### config.mk
export PLATFORM = asap7
export DESIGN_NAME = mem_wb_stage_flat
export DESIGN_NICKNAME = d
export VERILOG_FILES = /design/src/rtl/pipeline_pkg.sv /design/src/rtl/mem_wb_stage_if.sv /design/src/rtl/mem_wb_reg.sv /design/src/rtl/mem_wb_stage.sv /design/src/flat_wrapper.sv
export SDC_FILE = /design/constraint.sdc
export NUM_CORES = 1
export LEC_CHECK = 0
export ABC_AREA = 1
export BUFFER_PORTS_ARGS = -buffer_cell BUFx4_ASAP7_75t_R
export CORE_ASPECT_RATIO = 0.5
export CORE_MARGIN = 1.5
export CORE_UTILIZATION = 40
export CORNER = BC
export CTS_BUF_LIST = BUFx8_ASAP7_75t_R
export DETAILED_ROUTE_END_ITERATION = 6
export GPL_TIMING_DRIVEN = 0
export HOLD_SLACK_MARGIN = 12.0
export PLACE_DENSITY = 0.75
export SLEW_MARGIN = 5
export SYNTH_ARGS = -nofsm -noshare
export SYNTH_HDL_FRONTEND = slang
export SYNTH_SLANG_ARGS = --single-unit
### constraint.sdc
# times in ps, capacitances in fF
create_clock -name clock -period 270 [get_ports clock]
set_input_delay 54 -clock clock [delete_from_list [all_inputs] [get_ports clock]]
set_output_delay 54 -clock clock [all_outputs]
set_load 3 [all_outputs]
### src/rtl/pipeline_pkg.sv
// Shared definitions for the MEM/WB end of the pipeline.
// Holds the write-back source selector codes, the memory-access FSM state
// type and the packed bundle registered toward the WB stage.
package pipeline_pkg;

  localparam logic [1:0] WB_SEL_ALU = 2'b00;
  localparam logic [1:0] WB_SEL_MEM = 2'b01;
  localparam logic [1:0] WB_SEL_NPC = 2'b10;

  typedef enum logic {
    MEM_IDLE,
    MEM_WAIT
  } mem_state_t;

  // Everything the WB stage and the WB->ID bypass need about one instruction
  typedef struct packed {
    logic [31:0] data;
    logic [4:0]  num_write;
    logic        reg_write;
    logic [31:0] ins;
  } mem_wb_t;

endpackage

### src/rtl/mem_wb_stage_if.sv
// Data-memory request/acknowledge bus between the MEM stage and the data memory.
//   dmem_req   : access request, held until ack or abort
//   dmem_we    : 1 = store, 0 = load (valid while dmem_req)
//   dmem_addr  : word-aligned byte address
//   dmem_wdata : store data
//   dmem_ack   : one-cycle completion pulse, dmem_rdata valid in the same cycle
//   dmem_rdata : load data
// master = pipeline side, slave = memory side.
interface mem_wb_stage_if;

  logic        dmem_req;
  logic        dmem_we;
  logic [31:0] dmem_addr;
  logic [31:0] dmem_wdata;
  logic        dmem_ack;
  logic [31:0] dmem_rdata;

  modport master (
    output dmem_req, dmem_we, dmem_addr, dmem_wdata,
    input  dmem_ack, dmem_rdata
  );

  modport slave (
    input  dmem_req, dmem_we, dmem_addr, dmem_wdata,
    output dmem_ack, dmem_rdata
  );

endinterface

### src/rtl/mem_wb_reg.sv
// MEM/WB pipeline register.
//   clock, reset : rising-edge clock, synchronous active-high reset
//   bubble       : capture an empty slot (all zero) instead of d
//   d            : bundle produced by the MEM stage this cycle
//   q            : registered bundle toward WB
module mem_wb_reg
  import pipeline_pkg::*;
(
  input  logic    clock,
  input  logic    reset,
  input  logic    bubble,
  input  mem_wb_t d,
  output mem_wb_t q
);

  // Loads every cycle; a bubble is a zero bundle so WB writes nothing
  always_ff @(posedge clock) begin
    if (reset || bubble) begin
      q <= '0;
    end else begin
      q <= d;
    end
  end

endmodule

### src/rtl/mem_wb_stage.sv
// MEM stage plus MEM/WB register.
// Performs the data-memory access over a req/ack handshake, stalls the
// upstream stages while an access is outstanding, aborts after TIMEOUT
// waiting cycles, and registers the selected write-back value toward WB.
//   clock, reset          : rising-edge clock, synchronous active-high reset
//   *_EXE_MEM             : EX/MEM register contents (npc, ALU result, store
//                           data, destination, store flag, WB select, write
//                           enable, instruction word)
//   dmem                  : data-memory bus (master side)
//   stall_mem             : freeze PC, IF/ID, ID/EXE and EX/MEM this cycle
//   *_MEM_WB              : registered write-back bundle
//   mem_err               : sticky flag for timeout or misaligned access
module mem_wb_stage
  import pipeline_pkg::*;
#(
  parameter int TIMEOUT = 16
) (
  input  logic                 clock,
  input  logic                 reset,
  input  logic [31:0]          npc_EXE_MEM,
  input  logic [31:0]          c_EXE_MEM,
  input  logic [31:0]          b_EXE_MEM,
  input  logic [4:0]           num_write_EXE_MEM,
  input  logic                 mem_write_EXE_MEM,
  input  logic [1:0]           s_data_write_EXE_MEM,
  input  logic                 reg_write_EXE_MEM,
  input  logic [31:0]          ins_EXE_MEM,
  mem_wb_stage_if.master       dmem,
  output logic                 stall_mem,
  output logic [31:0]          data_MEM_WB,
  output logic [4:0]           num_write_MEM_WB,
  output logic                 reg_write_MEM_WB,
  output logic [31:0]          ins_MEM_WB,
  output logic                 mem_err
);

  localparam int CW = $clog2(TIMEOUT);
  localparam logic [CW-1:0] LAST_COUNT = CW'(TIMEOUT - 1);

  mem_state_t    state, state_next;
  logic [CW-1:0] count, count_next;
  logic          need_acc, aligned, misaligned, in_wait, timeout, done;
  logic          bubble;
  logic [31:0]   wb_value;
  mem_wb_t       wb_d, wb_q;

  assign need_acc   = mem_write_EXE_MEM | (s_data_write_EXE_MEM == WB_SEL_MEM);
  assign aligned    = (c_EXE_MEM[1:0] == 2'b00);
  assign misaligned = need_acc & ~aligned;
  assign in_wait    = (state == MEM_WAIT);
  assign timeout    = in_wait & (count == LAST_COUNT) & ~dmem.dmem_ack;
  assign done       = in_wait & (dmem.dmem_ack | timeout);

  // Released in the completing cycle so EX/MEM advances on the capture edge
  assign stall_mem = need_acc & aligned & ~done;

  // EX/MEM is frozen during WAIT, so these stay stable for the whole access
  assign dmem.dmem_req   = in_wait;
  assign dmem.dmem_we    = mem_write_EXE_MEM;
  assign dmem.dmem_addr  = {c_EXE_MEM[31:2], 2'b00};
  assign dmem.dmem_wdata = b_EXE_MEM;

  // Write-back source select; code 11 falls back to the ALU result
  always_comb begin
    wb_value = c_EXE_MEM;
    case (s_data_write_EXE_MEM)
      WB_SEL_MEM: wb_value = dmem.dmem_rdata;
      WB_SEL_NPC: wb_value = npc_EXE_MEM;
      default:    wb_value = c_EXE_MEM;
    endcase
  end

  // A memory instruction only reaches WB in the cycle its ack arrives
  assign bubble = misaligned | (need_acc & ~(in_wait & dmem.dmem_ack));

  assign wb_d = '{data:      wb_value,
                  num_write: num_write_EXE_MEM,
                  reg_write: reg_write_EXE_MEM,
                  ins:       ins_EXE_MEM};

  // Access FSM next state and wait counter
  always_comb begin
    state_next = state;
    count_next = count;
    case (state)
      MEM_IDLE: begin
        count_next = '0;
        if (need_acc && aligned) begin
          state_next = MEM_WAIT;
        end
      end
      MEM_WAIT: begin
        count_next = count + CW'(1);
        if (done) begin
          state_next = MEM_IDLE;
          count_next = '0;
        end
      end
      default: begin
        state_next = MEM_IDLE;
        count_next = '0;
      end
    endcase
  end

  // State, counter and sticky error flag
  always_ff @(posedge clock) begin
    if (reset) begin
      state   <= MEM_IDLE;
      count   <= '0;
      mem_err <= 1'b0;
    end else begin
      state   <= state_next;
      count   <= count_next;
      mem_err <= mem_err | misaligned | timeout;
    end
  end

  mem_wb_reg u_mem_wb_reg (
    .clock  (clock),
    .reset  (reset),
    .bubble (bubble),
    .d      (wb_d),
    .q      (wb_q)
  );

  assign data_MEM_WB      = wb_q.data;
  assign num_write_MEM_WB = wb_q.num_write;
  assign reg_write_MEM_WB = wb_q.reg_write;
  assign ins_MEM_WB       = wb_q.ins;

endmodule

### src/flat_wrapper.sv
// flat-port wrapper written by rule: the top's interface ports become plain ports
module mem_wb_stage_flat import pipeline_pkg::*;
#(
  parameter int TIMEOUT = 16
)
  (clock, reset, npc_EXE_MEM, c_EXE_MEM, b_EXE_MEM, num_write_EXE_MEM, mem_write_EXE_MEM, s_data_write_EXE_MEM, reg_write_EXE_MEM, ins_EXE_MEM, stall_mem, data_MEM_WB, num_write_MEM_WB, reg_write_MEM_WB, ins_MEM_WB, mem_err, dmem_dmem_req, dmem_dmem_we, dmem_dmem_addr, dmem_dmem_wdata, dmem_dmem_ack, dmem_dmem_rdata);
  mem_wb_stage_if dmem_i ();
  input  logic clock;
  input  logic reset;
  input  logic [31:0] npc_EXE_MEM;
  input  logic [31:0] c_EXE_MEM;
  input  logic [31:0] b_EXE_MEM;
  input  logic [4:0] num_write_EXE_MEM;
  input  logic mem_write_EXE_MEM;
  input  logic [1:0] s_data_write_EXE_MEM;
  input  logic reg_write_EXE_MEM;
  input  logic [31:0] ins_EXE_MEM;
  output logic stall_mem;
  output logic [31:0] data_MEM_WB;
  output logic [4:0] num_write_MEM_WB;
  output logic reg_write_MEM_WB;
  output logic [31:0] ins_MEM_WB;
  output logic mem_err;
  output wire logic [$bits(dmem_i.dmem_req)-1:0] dmem_dmem_req;
  output wire logic [$bits(dmem_i.dmem_we)-1:0] dmem_dmem_we;
  output wire logic [$bits(dmem_i.dmem_addr)-1:0] dmem_dmem_addr;
  output wire logic [$bits(dmem_i.dmem_wdata)-1:0] dmem_dmem_wdata;
  input wire logic [$bits(dmem_i.dmem_ack)-1:0] dmem_dmem_ack;
  input wire logic [$bits(dmem_i.dmem_rdata)-1:0] dmem_dmem_rdata;
  assign dmem_dmem_req = dmem_i.dmem_req;
  assign dmem_dmem_we = dmem_i.dmem_we;
  assign dmem_dmem_addr = dmem_i.dmem_addr;
  assign dmem_dmem_wdata = dmem_i.dmem_wdata;
  assign dmem_i.dmem_ack = dmem_dmem_ack;
  assign dmem_i.dmem_rdata = dmem_dmem_rdata;
  mem_wb_stage #(.TIMEOUT(TIMEOUT)) u_core (.clock(clock), .reset(reset), .npc_EXE_MEM(npc_EXE_MEM), .c_EXE_MEM(c_EXE_MEM), .b_EXE_MEM(b_EXE_MEM), .num_write_EXE_MEM(num_write_EXE_MEM), .mem_write_EXE_MEM(mem_write_EXE_MEM), .s_data_write_EXE_MEM(s_data_write_EXE_MEM), .reg_write_EXE_MEM(reg_write_EXE_MEM), .ins_EXE_MEM(ins_EXE_MEM), .dmem(dmem_i), .stall_mem(stall_mem), .data_MEM_WB(data_MEM_WB), .num_write_MEM_WB(num_write_MEM_WB), .reg_write_MEM_WB(reg_write_MEM_WB), .ins_MEM_WB(ins_MEM_WB), .mem_err(mem_err));
endmodule
---- After elaboration in Yosys (flattened, before gate mapping) ----
Index checks and enable logic that the tools add are counted.
word-level totals
  memories kept ........................... 0
  input port bits ......................... 172
  bits in writable memories ............... 0
  output and inout port bits .............. 138
  logic and storage cells ................. 38
  ROM bits ................................ 0
  latch bits .............................. 0
  register bits ........................... 76
cells by class
  div/mod/pow operators ................... 0
  add/sub/neg operators ................... 1
  order comparisons ....................... 0
  multiply operators ...................... 0
  shift operators ......................... 0
  equal/unequal tests ..................... 3
  multiplexer cells ....................... 6
  bitwise gates (word level) .............. 18
  reduce and logical (&&, ||, !) cells .... 3
operator list
  cell                                                             count
  32-bit case mux with 2 select lines                              1
  1-bit AND                                                        8
  4-bit case mux with 2 select lines                               1
  1-bit inverter                                                   5
  1-bit OR                                                         5
  4-bit by 1-bit adder with 4-bit output, second input constant    1
  4-bit == test, second input constant                             1
  4-bit 2-to-1 mux                                                 1
  2-bit by 1-bit == test with 1-bit output, second input constant  1
  2-bit == test, second input constant                             1
  2-bit zero test                                                  1
  1-bit 2-to-1 mux                                                 2
  1-bit case mux with 2 select lines                               1
  1-bit logical AND                                                1
  1-bit logical OR                                                 1

---- Logic depth before layout (Yosys ltp) ----
Gate-level depths: netlist of run 1.
  depth in word-level cells ............... 7
  gate-level depth with buffers ........... 7

---- Cells and area by module ----
From an unflattened synthesis of run 1, not the netlist that was laid out.
unflattened totals
  cell total of the unflattened synthesis .. 573
  area, all modules ....................... 78.951 µm²
modules (own cells, without submodules)
  module        area each (µm²)  sequential area each (µm²)  cells an instance  instances
  mem_wb_reg    51.147           20.412                      296                1
  mem_wb_stage  27.804           1.750                       277                1

---- Worst setup path after synthesis of run 1 ----
No wires, ideal clock.
  path kind ............................... input to register
  from .................................... input port dmem_dmem_ack
  to ...................................... register u_core.u_mem_wb_reg.q[38] (netlist bit)
  setup time .............................. 11.0 ps
  stages on the path ...................... 6
  arrival ................................. 162.3 ps
  slack ................................... 96.8 ps
  buffers on the path ..................... 1
  path through ............................ INVx1 > NOR2x1 > AND2x2 > OAI21x1 > BUFx6f > NOR2x2
between the ends
  cells in the longest elaborated chain, start to end .. 5
ends and longest elaborated chain
  item                    RTL line            RTL
  start: declaration      flat_wrapper.sv:28  input wire logic [$bits(dmem_i.dmem_ack)-1:0] dmem_dmem_ack;
  1-bit AND               mem_wb_stage.sv:74  assign bubble = misaligned | (need_acc & ~(in_wait & dmem.dmem_ack));
  1-bit inverter          mem_wb_stage.sv:74
  1-bit AND               mem_wb_stage.sv:74
  1-bit OR                mem_wb_stage.sv:74
  1-bit logical OR        mem_wb_reg.sv:18    if (reset || bubble) begin
  end signal: assignment  mem_wb_reg.sv:19    q <= '0;
  end signal: assignment  mem_wb_reg.sv:21    q <= d;
  end: declaration        mem_wb_reg.sv:13    output mem_wb_t q
No other way between the ends.
A chain may end at the register's enable or synchronous reset.

---- Final worst setup path of run 1 ----
  from .................................... register u_core.count[0]
  to ...................................... output port stall_mem
between the ends
  cells in the longest elaborated chain, start to end .. 7
ends and longest elaborated chain
  item                      RTL line             RTL
  start: declaration        mem_wb_stage.sv:41   logic [CW-1:0] count, count_next;
  start signal: assignment  mem_wb_stage.sv:114  count <= count_next;
  4-bit == test             mem_wb_stage.sv:51   assign timeout = in_wait & (count == LAST_COUNT) & ~dmem.dmem_ack;
  1-bit AND (2 in series)   mem_wb_stage.sv:51
  1-bit OR                  mem_wb_stage.sv:52   assign done = in_wait & (dmem.dmem_ack | timeout);
  1-bit AND                 mem_wb_stage.sv:52
  1-bit inverter            mem_wb_stage.sv:55   assign stall_mem = need_acc & aligned & ~done;
  1-bit AND                 mem_wb_stage.sv:55
  end: declaration          flat_wrapper.sv:18   output logic stall_mem;
No other way between the ends.

==> impl_metrics.ini, run 1 <==
[synth]
ys_warn_count = 1
syn_inst = 566
synth_seq_cells = 76
synth_top_area_cell = DFFHQNx1
synth-seq-area-share_pct = 37.5
synth.avg_cell_area_um2 = 0.104
synth_common_cells = INVx1 (147), NOR2x1 (136), NAND2x1 (99)
netlist_area_um2 = 59.1
yosysMostFrequentCell = INVx1
ys.flop_type = DFFHQNx1
async_reset_ff_share_pct = 0
ys_top_cells_by_area = DFFHQNx1 (37%), NOR2x1 (20%), NAND2x1 (15%)
synth_top_area_share_pct = 37.5
synth_cell_types = 17

[power_and_ir_drop]
clkPwrFrac_pct = 31.4
p_sw_share_pct = 29.4
ir_worst_vdd_uv = 3820
intPower_w = 0.000807
cellLeakagePower_nw = 58.6
pwr-share-seq_pct = 39.6
p_per_area_nw_per_um2 = 12500
power_switching_w = 0.000336
power_w = 0.00114
power_frac_comb_pct = 28.9

[critical_path]
crit_slowest_cell = DFFHQNx1
reg2reg_depth = 5
startpoint = u_core.count[0]
cp_cell_sequence = NOR3x1, AOI21x1, AND2x2, BUFx4
max_stage_delay_ps = 50
cp_max_fo = 4
worst-path-buf-inv = 1
critPathTopFamily = flip-flops
crit_end = stall_mem
cp.required_ps = 216
cp-start-kind = register
r2r-start = u_core.dmem.dmem_req
r2r_slack_ps = 103
arrival_ps = 166
r2r-end = u_core.u_mem_wb_reg.q[41]
critPathKind = reg2out
crit_cells = 4
endpoint_kind = output port

[final_layout]
drive_above_1_share_pct = 45.6
area_growth_pct = 54.9
final_area_um2 = 91.5
nets = 1025
post-route-util_pct = 63.7
n_antenna_cell = 0

[sta]
setup_tns_ps = 0
finalHoldViolCount = 0
clock.fmax_mhz = 4550
min_period_ps = 220
finalCritPeriodShare_pct = 81.4
hold_ws_ps = 25.7
finalMaxSlewViolations = 0
skew_ps = 1.82
rsz0062_at_grt = false
slew_headroom_pct = 77.6
setup_violations = 0
tightest_slew_ps = 71.6

[placement]
port_buffers = 275
dp_hpwl_um = 1430
place_area_um2 = 89.0
gp_congestion = 0.545

[clocking]
cts_resized = 0
cts_setup_buffers = 0
cts_htree_levels = 3
path_clk_slew_ps = 13
hold_buffers = 0
clockRootBuffer = BUFx8
cts_made_buffers = 9
clockBufferDepth = 2
clock_latency_ps = 40
cts_tree = done
cts_sinks = 76

[worst_hold_path]
min_path_type = in2reg

[routing]
drt-pass1-iter-count = 2
wl_per_cell_um = 1.72
via_per_inst = 5.15
drtIter0Drc = 47
drc = 0
ant_nets = 0
postRouteWirelength_um = 1590
vias = 4741

[floorplan]
core-area_um2 = 144
io_pins = 310
die_h_um = 11.6
die_area_um2 = 234
chipWidth_um = 20.2
num_rows = 31
initial_utilization_pct = 41.1

[job]
max_cap_violations = 0

[global_route]
grt_max_degree = 15
grt.total_usage_pct = 8.24
grt_pass1_wl_um = 2420
grt-ovfl-total = 0
grt_pass1_vias = 4948

[outcome]
status = finished, final reports clean
[cell families after synthesis]
family,count (synthesis),share of synthesized area (%)
DFF,76,37.5
other,1,0.0740
buffers and inverters,229,21.8
xor gates and xnor gates,4,1.09
AOI/OAI and AO/OA,5,0.937
and+or+nand+nor,251,38.6
[sequential cells by signal (all words and copies together) (netlist names)]
register	count
u_core.count	4
u_core.dmem.dmem_req	1
u_core.mem_err	1
u_core.u_mem_wb_reg.q	70
[how the worst min path moves through the flow]
stage	startpoint	to	slack (ps)	depth (start not counted)
3_3_place_gp	u_core.mem_err	u_core.mem_err	44	3
6_report	reset	u_core.mem_err	26	2
5_1_grt	reset	u_core.mem_err	24	2
3_5_place_dp	u_core.mem_err	u_core.mem_err	45	3
4_1_cts	reset	u_core.mem_err	24	2
2_1_floorplan	reset	u_core.mem_err	49	1
[placed cells by master, fill, tap and decap left out, drive strengths merged]
cell     count
CKINVDC      1
INV        153
NAND3        1
AND2         2
AOI21        3
BUF        366
TIELO        2
OAI21        1
AO21         1
NOR3         1
XNOR2        1
NOR2       148
XOR2         3
NAND2       99
DFFHQN      76
[cell type report]
| class | count | area, µm² |
|---|---|---|
| Inverter | 148 | 6.49 |
| Fill cell | 841 | 52.2 |
| Clock inverter | 6 | 0.773 |
| Tie cell | 2 | 0.0875 |
| Timing Repair Buffer | 275 | 28.1 |
| Buffer | 81 | 6.42 |
| Sequential cell | 76 | 22.2 |
| Multi-Input combinational cell | 260 | 24.0 |
| Tap cell | 62 | 1.81 |
| Clock buffer | 10 | 1.75 |
[metal layers]
layer | share of wire (%) | GRT usage, % | vias to the layer above | routed length (µm)
M1 | - | - | 2050 | -
M2 | 30 | 13.2 | 2119 | 474
M3 | 41 | 15.5 | 357 | 646
M4 | 15 | 5.79 | 215 | 230
M5 | 15 | 6.47 | 0 | 234
M6 | 0 | 0 | 0 | 0
M7 | 0 | 0 | - | 0
[through the flow]
stage               cells  worst slack, ps
CTS                   920             49.4
detailed placement    904             60.6
global placement      904             61.1
floorplan             567             96.8
finish                920             50.2
global route          920             45.2
[power by group through the flow]
stage / combinational (W) / clock, W / sequential (W)
after floorplan: 0.000176 / 0 / 0.000466
after global placement: 0.000332 / 0 / 0.000466
after detailed placement: 0.000334 / 0 / 0.000467
after CTS: 0.000335 / 0.000364 / 0.000453
after global routing: 0.000345 / 0.000378 / 0.000454
final: 0.000331 / 0.000359 / 0.000453
Power figures use the tool's default switching activity.
==> run 2: changes to the inputs <==
- ABC_AREA: 1 -> 0
- PLACE_DENSITY: 0.75 -> 0.8
- clock period: 270 -> 225 ps (I/O delays scaled with it)
==> impl_metrics.ini, run 2 <==
[outcome]
status = finished, final reports clean

[power_and_ir_drop]
p_sw_share_pct = 25.4
power_frac_comb_pct = 25.9
ir_worst_vdd_uv = 5750
cellLeakagePower_nw = 52.7
intPower_w = 0.000943
power_switching_w = 0.000322
pwr-share-seq_pct = 43.0
p_per_area_nw_per_um2 = 16100
power_w = 0.00126
clkPwrFrac_pct = 31.0

[synth]
ys.flop_type = DFFHQNx1
synth_common_cells = DFFHQNx1 (76), BUFx2 (74), INVx1 (74)
syn_inst = 361
synth_top_area_cell = DFFHQNx1
yosysMostFrequentCell = DFFHQNx1
synth_seq_cells = 76
synth-seq-area-share_pct = 48.0
ys_top_cells_by_area = DFFHQNx1 (48%), BUFx2 (12%), OA22x2 (10%)
netlist_area_um2 = 46.2
synth_top_area_share_pct = 48.0
ys_warn_count = 1
async_reset_ff_share_pct = 0
synth_cell_types = 23
synth.avg_cell_area_um2 = 0.128

[sta]
finalMaxSlewViolations = 0
tightest_slew_ps = 32.2
layout_setup_ws_ps = 14.1
setup_tns_ps = 0
skew_ps = 1.74
min_period_ps = 211
slew_headroom_pct = 89.9
finalHoldViolCount = 0
finalCritPeriodShare_pct = 93.7
setup_violations = 0
clock.fmax_mhz = 4740
rsz0062_at_grt = false

[final_layout]
reg_top3 = u_core.u_mem_wb_reg.q (70), u_core.count (4)
final_common_cell = BUFx4
largest_reg_flops = 70
final_area_um2 = 78.4
nets = 826
n_antenna_cell = 0
layout_common_cells = BUFx4 (275), DFFHQNx1 (76), INVx1 (74), BUFx2 (74), AND2x2 (40)
top_register = u_core.u_mem_wb_reg.q
drive_above_1_share_pct = 74.3
area_growth_pct = 69.9

[floorplan]
num_rows = 27
io_pins = 310
initial_utilization_pct = 41.7
chipWidth_um = 18.2
die_h_um = 10.6
die_area_um2 = 193
core-area_um2 = 111

[critical_path]
r2r-start = u_core.dmem.dmem_req
cp-start-kind = register
crit_slowest_cell = DFFHQNx1
reg2reg_depth = 6
critPathKind = reg2out
cp_cell_sequence = OR3x1, NOR2x1, OAI21x1, AND3x1, BUFx4
endpoint_kind = output port
cp.required_ps = 180
arrival_ps = 166
r2r-end = u_core.u_mem_wb_reg.q[23]
r2r_slack_ps = 68
cp_max_fo = 3
max_stage_delay_ps = 42

[routing]
drc = 0
drt-pass1-iter-count = 2
postRouteWirelength_um = 1550
ant_nets = 0
vias = 4160
drtIter0Drc = 69
wl_per_cell_um = 2.18
via_per_inst = 5.84

[placement]
dp_hpwl_um = 1370
place_area_um2 = 75.8
gp_congestion = 0.576
port_buffers = 275
place_ws_ps = 41.9

[worst_hold_path]
holdCritStartpoint = ins_EXE_MEM[30]
hold_end = u_core.u_mem_wb_reg.q[30]
min_path_cells = 2
min_path_type = in2reg

[clocking]
clockRootBuffer = BUFx8
cts_htree_levels = 3
hold_buffers = 0
clock_latency_ps = 40
path_clk_slew_ps = 13
cts_tree = done
cts_made_buffers = 9
cts_sinks = 76
clockBufferDepth = 2

[global_route]
grt_max_degree = 14
grt_pass1_wl_um = 2200
grt-ovfl-total = 0
grt.total_usage_pct = 9.37
grt_pass1_vias = 4220

[job]
max_cap_violations = 0
-- run 2: final cells by class --
type                       instances  area [µm²]
timing repair buffer             281        28.6
tap                               54        1.57
fill                             634        32.2
multi-input combinational        126        14.2
tie                                2      0.0875
clock buffer                       9        1.57
clock inverter                     6       0.496
buffer                            82        6.39
sequential                        76        22.2
inverter                          76        3.37
-- run 2: kinds of logic after synthesis --
| logic type | Yosys count | share of synthesized area (%) |
|---|---|---|
| AO/OA/AOI/OAI | 71 | 19.9 |
| XOR/XNOR | 2 | 0.695 |
| buffers and inverters | 158 | 21.1 |
| flip-flops | 76 | 48.0 |
| other | 1 | 0.0948 |
| AND/OR/NAND/NOR | 53 | 10.2 |
-- run 2: power groups by stage --
stage	clock, W	sequential [W]	combinational, W
floorplan	0	0.000559	0.000147
global placement	0	0.000559	0.000328
detailed placement	0	0.000560	0.000330
CTS	0.000399	0.000544	0.000330
global route	0.000411	0.000544	0.000340
finish	0.000393	0.000544	0.000328
-- run 2: per-layer routing --
| metal | routed length, µm | vias to the layer above | global-route usage, % |
|---|---|---|---|
| M1 | - | 1656 | - |
| M2 | 430 | 1918 | 13.9 |
| M3 | 670 | 365 | 18.3 |
| M4 | 201 | 221 | 6.22 |
| M5 | 247 | 0 | 8.14 |
| M6 | 0 | 0 | 0 |
| M7 | 0 | - | 0 |
-- run 2: per-stage QoR --
step	hold WS, ps	util, %	std cells
floorplan	43.6	-	362
global placement	44.2	68.6	691
detailed placement	45.8	68.6	691
CTS	21.2	70.4	706
global route	20.2	70.9	712
finish	21.7	70.9	712
-- run 2: worst max path at each step --
stage / slack, ps / from / endpoint / cells past startpoint
4_1_cts: 0.2 / u_core.count[0] / stall_mem / 5
2_1_floorplan: 65 / u_core.count[0] / stall_mem / 4
5_1_grt: 5 / u_core.count[1] / stall_mem / 5
3_5_place_dp: 42 / reset / u_core.u_mem_wb_reg.q[16] / 7
3_3_place_gp: 43 / reset / u_core.u_mem_wb_reg.q[20] / 7
6_report: 14 / u_core.count[1] / stall_mem / 5
-- run 2: repair_timing --
| action | CTS | global route |
|---|---|---|
| gates resized for setup | 0 | 0 |
| setup endpoints to repair | 0 | 1 |
| setup buffers | 0 | 6 |
-- run 2: worst max-delay path, delay by kind of cell (launching register included) --
family | cells | cell delay [ps]
compound gates | 1 | 9
buf+inv | 1 | 20
flops | 1 | 42
simple gates | 3 | 55
==> run 3: changes to the inputs <==
--- a/config.mk
+++ b/config.mk
@@ -9,3 +9,2 @@
 export BUFFER_PORTS_ARGS = -buffer_cell BUFx4_ASAP7_75t_R
-export CORE_ASPECT_RATIO = 0.5
 export CORE_MARGIN = 1.5
@@ -17,3 +16,3 @@
 export HOLD_SLACK_MARGIN = 12.0
-export PLACE_DENSITY = 0.8
+export PLACE_DENSITY = 0.91
 export SLEW_MARGIN = 5
==> constraint.sdc (replaced) <==
# times in ps, capacitances in fF
create_clock -name clock -period 225 [get_ports clock]
set_input_delay 22.5 -clock clock [delete_from_list [all_inputs] [get_ports clock]]
set_output_delay 22.5 -clock clock [all_outputs]
set_load 3 [all_outputs]
==> impl_metrics.ini, run 3 (same netlist as run 2, synthesis figures left out) <==
[placement]
port_buffers = 275
place_area_um2 = 76.5
dp_hpwl_um = 1410
gp_congestion = 0.607

[critical_path]
endpoint_kind = output port
cp.required_ps = 203
critPathKind = reg2out
arrival_ps = 178
cp_max_fo = 4
cp-start-kind = register

[routing]
ant_nets = 0
drc = 0
postRouteWirelength_um = 1870
route.m4.wl_um = 261
drtIter0Drc = 75
route.layer.m2.wl_um = 541
vias = 4760
via_per_inst = 5.75
drt-pass1-iter-count = 2
wl_per_cell_um = 2.25
wl_m3_um = 870

[global_route]
grt_pass1_wl_um = 2700
grt_max_degree = 14
grt-ovfl-total = 0
grt.total_usage_pct = 11.3
grt_pass1_vias = 4892

[clocking]
cts_tree = done
cts_htree_levels = 3
clockBufferDepth = 2
cts_made_buffers = 9
path_clk_slew_ps = 13
cts_sinks = 76
clockRootBuffer = BUFx8
clock_latency_ps = 40

[sta]
finalHoldViolCount = 0
slew_headroom_pct = 90.0
setup_violations = 0
finalMaxSlewViolations = 0
clock.fmax_mhz = 4980
setup_tns_ps = 0
min_period_ps = 201
tightest_slew_ps = 32.0
rsz0062_at_grt = false
skew_ps = 2.01
finalCritPeriodShare_pct = 89.3

[final_layout]
area_growth_pct = 86.0
layout_common_cells = BUFx4 (275), BUFx2 (171), DFFHQNx1 (76)
top_register = u_core.u_mem_wb_reg.q
drive_above_1_share_pct = 77.3
n_antenna_cell = 0
seqCellArea_um2 = 22.2
reg_top3 = u_core.u_mem_wb_reg.q (70), u_core.count (4)
final_area_um2 = 85.8
multiInputGateArea_um2 = 14.2
largest_reg_flops = 70
fill_cells = 413
final_common_cell = BUFx4
nets = 917

[power_and_ir_drop]
power_switching_w = 0.000344
intPower_w = 0.000990
power_frac_comb_pct = 27.8
p_sw_share_pct = 25.8
ir_worst_vdd_uv = 8150
pwr-share-seq_pct = 40.9
cellLeakagePower_nw = 56.2
p_per_area_nw_per_um2 = 15500
clkPwrFrac_pct = 31.4

[floorplan]
chipWidth_um = 13.7
die_h_um = 13.7
initial_utilization_pct = 41.0
core-area_um2 = 113
io_pins = 310
num_rows = 39
die_area_um2 = 189

[worst_hold_path]
min_path_type = in2reg

[outcome]
status = finished, final reports clean

[job]
max_cap_violations = 0
-- run 3: stage by stage --
| stage | hold WS (ps) | instances | power [W] | util, % | setup slack (ps) |
|---|---|---|---|---|---|
| 5_1_grt | 11.7 | 828 | 0.00137 | 76.2 | 16.5 |
| 3_3_place_gp | 43.1 | 715 | 0.000887 | 68.0 | 62.4 |
| 4_1_cts | 12.0 | 814 | 0.00133 | 75.3 | 23.1 |
| 6_report | 13.2 | 828 | 0.00133 | 76.2 | 24.2 |
| 2_1_floorplan | 25.4 | 362 | 0.000706 | - | 67.8 |
| 3_5_place_dp | 43.2 | 715 | 0.000891 | 68.0 | 61.7 |
-- run 3: repair_timing --
action	CTS	global route
resized for setup	0	0
endpoints found under the hold margin	71	14
setup buffers	0	0
hold buffers	83	14
-- run 3: worst max-delay path, stage by stage (launching register included) --
cell and delay, ps:
DFFHQNx1 46, OR3x1 32, NOR2x1 17, OAI21x1 9, AND3x1 13, BUFx4 20
-- run 3: worst paths after layout --
| check | start | endpoint | slack, ps | cells past startpoint |
|---|---|---|---|---|
| worst max-delay path | u_core.count[0] | stall_mem | 24 | 5 |
| worst min-delay path | dmem_dmem_ack | u_core.count[1] | 13 | 3 |
| worst max register to register | u_core.dmem.dmem_req | u_core.u_mem_wb_reg.q[30] | 63 | 6 |
| worst min register to register | u_core.count[2] | u_core.count[2] | 46 | 2 |
-- run 3: final cells by class --
class,count,area share [%]
Tap cell,78,2.65
Timing Repair Buffer,372,40.9
Multi-Input combinational cell,126,16.5
Buffer,82,7.44
Tie cell,2,0.102
Clock inverter,6,0.560
Clock buffer,10,2.04
Sequential cell,76,25.8
Inverter,76,3.92
-- run 3: routing by layer --
metal  track usage (%)  up-vias
M1                   -     1839
M7                   0        -
M6                   0        2
M4                7.24      195
M2                19.3     2260
M5                6.60        2
M3                22.8      462
-- run 3: power groups by stage --
stage	Clock [W]	Combinational, W	Sequential, W
after floorplan	0	0.000147	0.000559
after global placement	0	0.000327	0.000560
after detailed placement	0	0.000331	0.000560
after CTS	0.000417	0.000364	0.000545
after global routing	0.000438	0.000383	0.000545
final	0.000418	0.000371	0.000545
